`src/rtl/mar_pkg.sv`:
```
`default_nettype none
// ============================================================================
// Module   : mar_pkg
// Purpose  : Shared types and constants for the memory-address-register unit:
//            controller state encoding, default geometry and the canonical
//            address-source indices used by the datapath.
// Ports    : none (package)
// Config   : none
// Revision : 1.0 - initial release
// ============================================================================
package mar_pkg;

    // Controller states: IDLE holds/increments the MAR, REQ presents it to memory.
    typedef enum logic [0:0] {
        IDLE = 1'b0,
        REQ  = 1'b1
    } mar_state_e;

    // Default geometry.
    localparam int MAR_ADDR_W_DEF  = 8;
    localparam int MAR_NUM_SRC_DEF = 3;

    // Canonical address-source slots in the packed source bus.
    localparam int SRC_PC   = 0;
    localparam int SRC_DBUS = 1;
    localparam int SRC_IR   = 2;

endpackage : mar_pkg
`default_nettype wire

```
`src/rtl/mar_src_mux.sv`:
```
`default_nettype none
// ============================================================================
// Module   : mar_src_mux
// Purpose  : Combinational N-to-1 address-source selector. An out-of-range
//            select yields an all-zero address and raises 'invalid'.
// Ports    : src_addr [NUM_SRC*ADDR_W] in  packed sources, slot i at i*ADDR_W
//            sel      [SEL_W]          in  source index
//            addr_out [ADDR_W]         out selected address (0 if invalid)
//            invalid                   out sel >= NUM_SRC
// Config   : none
// Revision : 1.0 - initial release
// ============================================================================
module mar_src_mux #(
    parameter  int ADDR_W  = 8,
    parameter  int NUM_SRC = 3,
    localparam int SEL_W   = $clog2(NUM_SRC)
) (
    input  logic [NUM_SRC*ADDR_W-1:0] src_addr,
    input  logic [SEL_W-1:0]          sel,
    output logic [ADDR_W-1:0]         addr_out,
    output logic                      invalid
);

    logic [ADDR_W-1:0] src_arr [NUM_SRC];

    generate
        for (genvar i = 0; i < NUM_SRC; i++) begin : g_unpack
            assign src_arr[i] = src_addr[i*ADDR_W +: ADDR_W];
        end
    endgenerate

    // Compare against every legal index instead of indexing the array with
    // sel directly, so an out-of-range select can never read past the array
    // and naturally falls through to zero.
    always_comb begin
        addr_out = '0;
        invalid  = ({1'b0, sel} >= (SEL_W+1)'(NUM_SRC));
        for (int i = 0; i < NUM_SRC; i++) begin
            if (sel == SEL_W'(i)) begin
                addr_out = src_arr[i];
            end
        end
    end

endmodule : mar_src_mux
`default_nettype wire

```
`src/rtl/mar_addr_unit.sv`:
```
`default_nettype none
// ============================================================================
// Module   : mar_addr_unit
// Purpose  : Memory address register with source select, in-place increment,
//            valid/ready request tracking and optional post-increment on
//            request acceptance.
// Ports    : clk, rst_n (async, active-low)
//            src_addr [NUM_SRC*ADDR_W] in  packed address sources
//            src_sel  [SEL_W]          in  source index, sampled with load
//            load                      in  capture source, open request
//            inc                       in  MAR += 1, no request
//            auto_inc                  in  post-increment on accept (macro)
//            mem_req_valid             out request pending
//            mem_req_ready             in  memory accepts request
//            mar_addr [ADDR_W]         out current MAR (registered)
//            busy                      out same as mem_req_valid
//            sel_err                   out one-cycle pulse after bad src_sel
// Config   : MAR_AUTOINC_EN - when defined, auto_inc sampled at the accepting
//            edge post-increments the MAR; otherwise auto_inc is ignored.
// Revision : 1.0 - initial release
// ============================================================================
module mar_addr_unit
    import mar_pkg::*;
#(
    parameter  int ADDR_W  = MAR_ADDR_W_DEF,
    parameter  int NUM_SRC = MAR_NUM_SRC_DEF,
    localparam int SEL_W   = $clog2(NUM_SRC)
) (
    input  logic                      clk,
    input  logic                      rst_n,
    input  logic [NUM_SRC*ADDR_W-1:0] src_addr,
    input  logic [SEL_W-1:0]          src_sel,
    input  logic                      load,
    input  logic                      inc,
    input  logic                      auto_inc,
    output logic                      mem_req_valid,
    input  logic                      mem_req_ready,
    output logic [ADDR_W-1:0]         mar_addr,
    output logic                      busy,
    output logic                      sel_err
);

    mar_state_e        state_q, state_d;
    logic [ADDR_W-1:0] mar_q, mar_d;
    logic              valid_q, valid_d;
    logic              sel_err_q, sel_err_d;

    logic [ADDR_W-1:0] mux_addr;
    logic              mux_invalid;
    logic              accept;
    logic              post_inc;

    mar_src_mux #(
        .ADDR_W  (ADDR_W),
        .NUM_SRC (NUM_SRC)
    ) u_src_mux (
        .src_addr (src_addr),
        .sel      (src_sel),
        .addr_out (mux_addr),
        .invalid  (mux_invalid)
    );

`ifdef MAR_AUTOINC_EN
    assign post_inc = auto_inc;
`else
    // auto_inc stays on the port list so the interface is build-independent.
    logic unused_auto_inc;
    assign unused_auto_inc = auto_inc;
    assign post_inc        = 1'b0;
`endif

    // ready is only meaningful while a request is outstanding.
    assign accept = valid_q && mem_req_ready;

    always_comb begin
        state_d   = state_q;
        mar_d     = mar_q;
        valid_d   = valid_q;
        sel_err_d = 1'b0;

        case (state_q)
            IDLE: begin
                if (load) begin
                    mar_d     = mux_addr;
                    sel_err_d = mux_invalid;
                    valid_d   = 1'b1;
                    state_d   = REQ;
                end else if (inc) begin
                    mar_d = mar_q + ADDR_W'(1);
                end
            end
            REQ: begin
                // Address is frozen until accepted; load/inc without an
                // accept are dropped.
                if (accept) begin
                    if (load) begin
                        // Back-to-back request: stay in REQ with no bubble.
                        mar_d     = mux_addr;
                        sel_err_d = mux_invalid;
                    end else begin
                        valid_d = 1'b0;
                        state_d = IDLE;
                        if (post_inc) begin
                            mar_d = mar_q + ADDR_W'(1);
                        end
                    end
                end
            end
            default: begin
                state_d = IDLE;
                valid_d = 1'b0;
            end
        endcase
    end

    always_ff @(posedge clk or negedge rst_n) begin
        if (!rst_n) begin
            state_q   <= IDLE;
            mar_q     <= '0;
            valid_q   <= 1'b0;
            sel_err_q <= 1'b0;
        end else begin
            state_q   <= state_d;
            mar_q     <= mar_d;
            valid_q   <= valid_d;
            sel_err_q <= sel_err_d;
        end
    end

    assign mar_addr      = mar_q;
    assign mem_req_valid = valid_q;
    assign busy          = valid_q;
    assign sel_err       = sel_err_q;

endmodule : mar_addr_unit
`default_nettype wire

```
`config.mk`:
```
export PLATFORM = ihp-sg13g2
export DESIGN_NAME = mar_addr_unit
export DESIGN_NICKNAME = d
export VERILOG_FILES = /design/src/rtl/mar_pkg.sv /design/src/rtl/mar_src_mux.sv /design/src/rtl/mar_addr_unit.sv
export SDC_FILE = /design/constraint.sdc
export NUM_CORES = 1
export LEC_CHECK = 0
export ABC_CLOCK_PERIOD_IN_PS = 2750
export BUFFER_PORTS_ARGS = -buffer_cell sg13g2_buf_2
export CELL_PAD_IN_SITES_DETAIL_PLACEMENT = 1
export CELL_PAD_IN_SITES_GLOBAL_PLACEMENT = 1
export CORE_AREA = 30 30 93 96
export CTS_CLUSTER_DIAMETER = 50
export DETAILED_ROUTE_END_ITERATION = 12
export DIE_AREA = 0 0 123 126
export PLACE_DENSITY = 0.91
export SKIP_LAST_GASP = 1
export SLEW_MARGIN = 10
export SYNTH_ARGS = -nofsm -noshare
export SYNTH_HDL_FRONTEND = slang
export SYNTH_SLANG_ARGS = --single-unit
```
`constraint.sdc`:
```
create_clock -name clk -period 2.75 [get_ports clk]
set_clock_uncertainty 0.2 [all_clocks]
set_input_delay 0.55 -clock clk [delete_from_list [all_inputs] [get_ports clk]]
set_output_delay 0.55 -clock clk [all_outputs]
set_load 0.02 [all_outputs]
```
==> results of run 1 <==
==> metal layers <==
metal	routed length, um	vias up	global-route usage [%]
Metal5	0	-	0
Metal4	47	0	0
Metal3	2160	10	6.66
Metal2	2070	405	8.84
Metal1	-	440	-
==> flip-flops by register name, indices dropped and copies added, names as in the netlist <==
register,count
busy,1
state_q,1
mar_addr,8
sel_err,1
==> critical path: stages <==
cell and delay, ps:
buf_2 80, buf_1 200, mux2_1 210, a221oi_1 150
o21ai_1 100, nor2b_1 80
==> final timing paths <==
path | start | end | slack [ps] | cells past startpoint
hold reg to reg | mar_addr[6] | mar_addr[6] | 130 | 2
hold / removal | mar_addr[6] | mar_addr[6] | 130 | 2
setup reg to reg | state_q | mar_addr[6] | 1450 | 5
setup / recovery | src_sel[0] | mar_addr[6] | 1250 | 6
max in group asynchronous | rst_n | mar_addr[1] | 1680 | 2
min in group asynchronous | rst_n | mar_addr[6] | 380 | 1
==> power breakdown <==
group / internal [mW] / switching (mW) / total, mW
Combinational: 0.0815 / 0.103 / 0.184
Sequential: 0.289 / 0.0366 / 0.326
Clock: 0.0230 / 0.0356 / 0.0587
Total: 0.394 / 0.175 / 0.569
==> Yosys cell counts, drive strengths merged <==
cell type,n,area share [%]
nor2,3,1.6
nand2b,5,3.3
nand3,3,2.0
nor2b,4,2.9
nand2,4,2.1
nand4,2,1.6
a21o,3,2.8
or2,1,0.66
nor4,1,0.79
and4,2,2.1
inv,6,2.4
a22oi,9,7.1
and3,3,2.8
mux2,8,11
o21ai,6,3.9
or3,1,0.92
a221oi,4,4.2
a21oi,9,5.9
and2,2,1.3
buf,4,2.2
dfrbpq,11,39
==> through the flow <==
stage | instances | hold WS [ps] | instance area, um^2
2_1_floorplan | 91 | 105 | 1380
3_3_place_gp | 133 | 101 | 1760
3_5_place_dp | 133 | 107 | 1760
4_1_cts | 137 | 129 | 1790
5_1_grt | 137 | 143 | 1790
6_report | 137 | 129 | 1790
==> area by class of cell <==
type / count / area (um^2)
Clock buffer: 3 / 27.2
Clock inverter: 1 / 5.44
Fill cell: 304 / 2220
Inverter: 6 / 32.7
Multi-Input combinational cell: 70 / 778
Sequential cell: 11 / 539
Timing Repair Buffer: 46 / 408
==> cell families (layout without fill, tap and decap cells) <==
kind of cell,Yosys count,after routing,share of synthesized area (%)
buffers and inverters,10,56,4.60
flip-flops,11,11,39.0
AO/OA/AOI/OAI,31,31,23.9
multiplexers,8,8,10.5
AND/OR/NAND/NOR,31,31,22.0
==> results.rst, run 1 <==
.. list-table::
   :header-rows: 1

   * - Metric
     - Value
   * - H-tree level count
     - 1
   * - Final setup fails
     - 0
   * - Total I/O pin count
     - 43
   * - # rows
     - 17
   * - Number of hold buffers added after CTS
     - 0
   * - Clock tree from TritonCTS
     - built
   * - Final-stage net count
     - 170
   * - Antenna violations before repair
     - 0
   * - Layout cell share with drive strength beyond 1
     - 32.8%
   * - Post-Syn Area per Cell
     - 15.2 um^2
   * - Clock Sinks
     - 11
   * - Max Root-Sink Buffers
     - 2
   * - Tot Pwr
     - 569 uW
   * - Worst slew margin relative to its limit
     - 87.3%
   * - Growth of design area from synthesis to finish
     - 29.7%
   * - Number of iterations in the first detailed-routing pass
     - 4
   * - Slew of the pin with the lowest slew margin
     - 318 ps
   * - DIE AREA
     - 15,500 um^2
   * - Leading cell type in the layout, fill and taps excluded
     - buf_2
   * - Post-Route Setup TNS
     - 0 ps
   * - Total via count in the routed design
     - 855
   * - Data required time of the worst path
     - 2620 ps
   * - Initial core utilization
     - 34.4%
   * - Initial drt markers
     - 63
   * - Horizontal extent of the die
     - 123 um
   * - Number of max-fanout violations in the final report
     - 0
   * - DRC errors left
     - 0
   * - GPL Wtd Cong
     - 0.586
   * - Synth Net Count
     - 123
   * - Clk root buf
     - buf_2
   * - Setup slack at placement
     - 1060 ps
   * - Final critical path time including I/O delays and setup
     - 1500 ps
   * - Number of well-tap cells placed
     - 0
   * - Final antenna diode count
     - 0
   * - Number of hold violations in the final report
     - 0
   * - Most frequent cells in the layout
     - buf_2 (44), dfrbpq_1 (11), a21oi_1 (9), a22oi_1 (9), mux2_1 (8)
   * - Flip-flop and latch count after synthesis
     - 11
   * - Arrival time at the worst endpoint
     - 1360 ps
   * - Floorplan Core Area
     - 4010 um^2
   * - Number of violations of the max-capacitance limit
     - 0
   * - Chip height
     - 126 um
   * - PwrDens
     - 318 nW/um^2
   * - HPWL after detailed placement
     - 3620 um
   * - Routed length per placed instance
     - 31.2 um
   * - Maximum clock frequency
     - 0.668 GHz
   * - Status
     - complete, no violations
   * - Total number of yosys warnings
     - 1
   * - Post-detailed-routing wire length
     - 4280 um
   * - Via/cell ratio
     - 6.24
   * - Distinct cells, synth
     - 23
   * - Maximum vdd ir drop
     - 0.00223 V
   * - Post-CTS setup-driven buffer insertion count
     - 0
   * - Gr usage total
     - 3.81%
   * - Category of the worst setup path launch point
     - primary input
   * - Post-Synthesis Cell Area
     - 1380 um^2
   * - Max Slew Vio Count
     - 0
   * - Final cell utilization of the core
     - 44.7%
   * - Number of standard cells after synthesis
     - 91
   * - Setup repair after global routing missed its margin
     - false
   * - Number of clock buffers inserted by TritonCTS
     - 3
   * - Aggregate global routing overflow
     - 0
   * - Gates resized, CTS repair
     - 0
   * - Via count of the first global-routing pass
     - 942
   * - Remaining number of nets flagged by the antenna check after routing
     - 0
   * - Post-route setup slack
     - 1250 ps
   * - Crit Path Class
     - primary input to flop
   * - Count of buffers inserted at the top-level ports
     - 41
   * - Wire length of the first global-routing pass
     - 6470 um
   * - Pin count of the biggest net entering global routing
     - 9
   * - Source-to-sink clock delay at the later pin of the worst-skew pair
     - 170 ps
   * - Sequential element share of the synthesized area
     - 39.0%
   * - CP endpoint kind
     - flop
   * - Crit Path Max Fanout
     - 7
   * - Leak Pwr
     - 132 nW
   * - CTS clock-pin slew for the worst setup and hold paths
     - 70 ps
   * - HP Class
     - flop to flop
   * - Final period utilization
     - 54.5%
Note: power is estimated with default switching activity, not from simulation.
==> run 2: changes to the inputs <==
--- a/config.mk
+++ b/config.mk
@@ -5,14 +5,14 @@
 export SDC_FILE = /design/constraint.sdc
 export NUM_CORES = 1
 export LEC_CHECK = 0
-export ABC_CLOCK_PERIOD_IN_PS = 2750
+export ABC_CLOCK_PERIOD_IN_PS = 1500
 export BUFFER_PORTS_ARGS = -buffer_cell sg13g2_buf_2
 export CELL_PAD_IN_SITES_DETAIL_PLACEMENT = 1
 export CELL_PAD_IN_SITES_GLOBAL_PLACEMENT = 1
-export CORE_AREA = 30 30 93 96
+export CORE_MARGIN = 30
+export CORE_UTILIZATION = 35
 export CTS_CLUSTER_DIAMETER = 50
 export DETAILED_ROUTE_END_ITERATION = 12
-export DIE_AREA = 0 0 123 126
 export PLACE_DENSITY = 0.91
 export SKIP_LAST_GASP = 1
 export SLEW_MARGIN = 10
==> constraint.sdc (replaced) <==
create_clock -name clk -period 1.5 [get_ports clk]
set_clock_uncertainty 0.2 [all_clocks]
set_input_delay 0.3 -clock clk [delete_from_list [all_inputs] [get_ports clk]]
set_output_delay 0.3 -clock clk [all_outputs]
set_load 0.02 [all_outputs]
==> run 2 against run 1 <==
Final cell count is 1.5% higher. Worst hold slack worse by 41 ps. Worst setup slack worse by 1100 ps. Non-clock buffer count is 2 higher. Critical path depth is 2 lower.
==> results.rst, run 2 (synthesis gave the netlist of run 1 again) <==
.. list-table::
   :header-rows: 1

   * - Metric
     - Value
   * - Status
     - complete, no violations
   * - Sw power
     - 323 uW (+85%)
   * - Leading cell type in the layout, fill and taps excluded
     - buf_2
   * - Share of total power in sequential cells
     - 56.9% (-0.4 points)
   * - Final antenna diode count
     - 0 (unchanged)
   * - Category of the worst setup path launch point
     - flop
   * - Switching share of power
     - 30.9% (+0.15 points)
   * - Aggregate global routing overflow
     - 0 (unchanged)
   * - Post-Route Setup TNS
     - 0 ps (unchanged)
   * - Number of violations of the max-capacitance limit
     - 0 (unchanged)
   * - Clock Sinks
     - 11 (unchanged)
   * - Layout cell share with drive strength beyond 1
     - 33.1% (+0.25 points)
   * - Arrival time at the worst endpoint
     - 1200 ps (-160 ps)
   * - CP endpoint kind
     - flop
   * - Pin count of the biggest net entering global routing
     - 9 (unchanged)
   * - Post-CTS setup-driven buffer insertion count
     - 0 (unchanged)
   * - Worst Setup SP
     - mar_addr[2]
   * - Clk root buf
     - buf_2
   * - Via count of the first global-routing pass
     - 892 (-5.3%)
   * - Number of max-fanout violations in the final report
     - 0 (unchanged)
   * - Routed length per placed instance
     - 31.2 um (about the same)
   * - Chip height
     - 123 um (-2.5%)
   * - # rows
     - 16 (-1)
   * - Metal3 track utilization from global routing
     - 6.99% (+0.33 points)
   * - HP Class
     - primary input to flop
   * - R2r worst-path depth
     - 4 (-1)
   * - Remaining number of nets flagged by the antenna check after routing
     - 0 (unchanged)
   * - Growth of design area from synthesis to finish
     - 30.9%
   * - Number of hold buffers added after CTS
     - 0 (unchanged)
   * - Maximum clock frequency
     - 0.748 GHz
   * - R2R Path End
     - mar_addr[7]
   * - Number of iterations in the first detailed-routing pass
     - 4 (unchanged)
   * - Horizontal extent of the die
     - 123 um (-0.15%)
   * - Leak Pwr
     - 115 nW (-13%)
   * - Initial core utilization
     - 36.6% (+2.2 points)
   * - Final period utilization
     - 89.1%
   * - Worst slew margin relative to its limit
     - 86.5% (-0.87 points)
   * - Total via count in the routed design
     - 840 (-1.8%)
   * - Post-route worst hold slack
     - 88.2 ps (-41.2 ps)
   * - Post-detailed-routing wire length
     - 4340 um (+1.4%)
   * - Max Root-Sink Buffers
     - 2 (unchanged)
   * - Endpoint of the worst setup timing path
     - mar_addr[7]
   * - Count of buffers inserted at the top-level ports
     - 41 (unchanged)
   * - H-tree level count
     - 1 (unchanged)
   * - Internal power
     - 722 uW (+83%)
   * - DRC errors left
     - 0 (unchanged)
   * - Gates resized, CTS repair
     - 0 (unchanged)
   * - Most frequent cells in the layout
     - buf_2 (45), dfrbpq_1 (11), a21oi_1 (9), a22oi_1 (9), mux2_1 (8)
   * - Floorplan Core Area
     - 3770 um^2 (-5.9%)
   * - Via/cell ratio
     - 6.04 (-3.2%)
   * - Initial drt markers
     - 56 (-11%)
   * - Clock share of power
     - 10.6% (+0.3 points)
   * - Total I/O pin count
     - 43 (unchanged)
   * - Max FFs per register
     - 8 (unchanged)
   * - Slew of the pin with the lowest slew margin
     - 339 ps (+21.8 ps)
   * - Minimum setup slack among reg-to-reg paths
     - 160 ps (-1290 ps)
   * - Global-route Metal4 utilization
     - 0% (unchanged)
   * - Maximum vdd ir drop
     - 0.00354 V (+58%)
   * - Source-to-sink clock delay at the later pin of the worst-skew pair
     - 180 ps (about the same)
   * - GPL Wtd Cong
     - 0.582 (-0.65%)
   * - Final setup fails
     - 0 (unchanged)
   * - Most crowded layer after global routing
     - Metal2
   * - Antenna violations before repair
     - 0 (unchanged)
   * - Wire length of the first global-routing pass
     - 6340 um (-2.1%)
   * - Number of clock buffers inserted by TritonCTS
     - 3 (unchanged)
   * - Crit Path Class
     - flop to flop
   * - Max Slew Vio Count
     - 0 (unchanged)
   * - Crit Path Max Fanout
     - 6 (-1)
   * - Metal2 track utilization from global routing
     - 8.19% (-0.65 points)
   * - Setup repair after global routing missed its margin
     - false
   * - Final critical path time including I/O delays and setup
     - 1340 ps
   * - PwrDens
     - 578 nW/um^2 (+82%)
   * - DIE AREA
     - 15,100 um^2 (-2.7%)
   * - Combinational group share of total power
     - 32.6% (+0.2 points)
   * - Number of hold violations in the final report
     - 0 (unchanged)
   * - Clock tree from TritonCTS
     - built
   * - Start of the worst register-to-register path
     - mar_addr[2]
   * - Final-stage net count
     - 172 (+1.2%)
   * - HPWL after detailed placement
     - 3750 um (+3.7%)
   * - Gr usage total
     - 3.77% (-0.044 points)
   * - Data required time of the worst path
     - 1360 ps (-1260 ps)
   * - Filler cell count in the final layout
     - 291 (-4.3%)
   * - CTS clock-pin slew for the worst setup and hold paths
     - 70 ps (about the same)
   * - Number of well-tap cells placed
     - 0 (unchanged)
[run 2: changes by cell type in the layout (fill, tap and decap cells not counted), sizes merged]
cell / delta
buf: +2
[run 2: through the flow]
stage	setup slack [ps]	area [um^2]	std cells	power [mW]	utilization (%)
after floorplan	291	1380	91	0.781	-
after global placement	188	1770	135	0.937	47.0
after detailed placement	148	1770	135	0.953	47.0
after CTS	181	1810	139	1.06	47.9
after global routing	99.7	1810	139	1.10	47.9
final	163	1810	139	1.05	47.9
[run 2: cell type report]
class	count	area (um^2)	share of cell area, %
inverter	6	32.7	1.81
sequential	11	539	29.8
clock buffer	3	27.2	1.51
timing repair buffer	48	425	23.5
clock inverter	1	5.44	0.301
multi-input combinational	70	778	43.1
[run 2: worst min path at each step]
stage                     start           to  cells after the start
finish               src_sel[1]      sel_err                      2
global route         src_sel[1]      sel_err                      2
CTS                  src_sel[1]      sel_err                      2
detailed placement  mar_addr[5]  mar_addr[5]                      2
global placement    mar_addr[5]  mar_addr[5]                      2
floorplan               state_q         busy                      1
[run 2: power groups by stage]
| stage | Clock [mW] | Sequential, mW | Combinational, mW |
|---|---|---|---|
| after floorplan | 0 | 0.659 | 0.122 |
| after global placement | 0 | 0.600 | 0.337 |
| after detailed placement | 0 | 0.604 | 0.349 |
| after CTS | 0.112 | 0.597 | 0.350 |
| after global routing | 0.121 | 0.608 | 0.376 |
| final | 0.110 | 0.594 | 0.340 |
[run 2: layer usage]
| metal | routed length (um) | share of wire [%] |
|---|---|---|
| Metal5 | 0 | 0 |
| Metal3 | 2260 | 52 |
| Metal2 | 2050 | 47 |
| Metal4 | 28 | 0.65 |
[run 2: critical path: stages, from the launching register on]
cell	delay, ps
dfrbpq_1	250
nand4_1	330
nor2_1	180
and4_1	190
or3_1	80
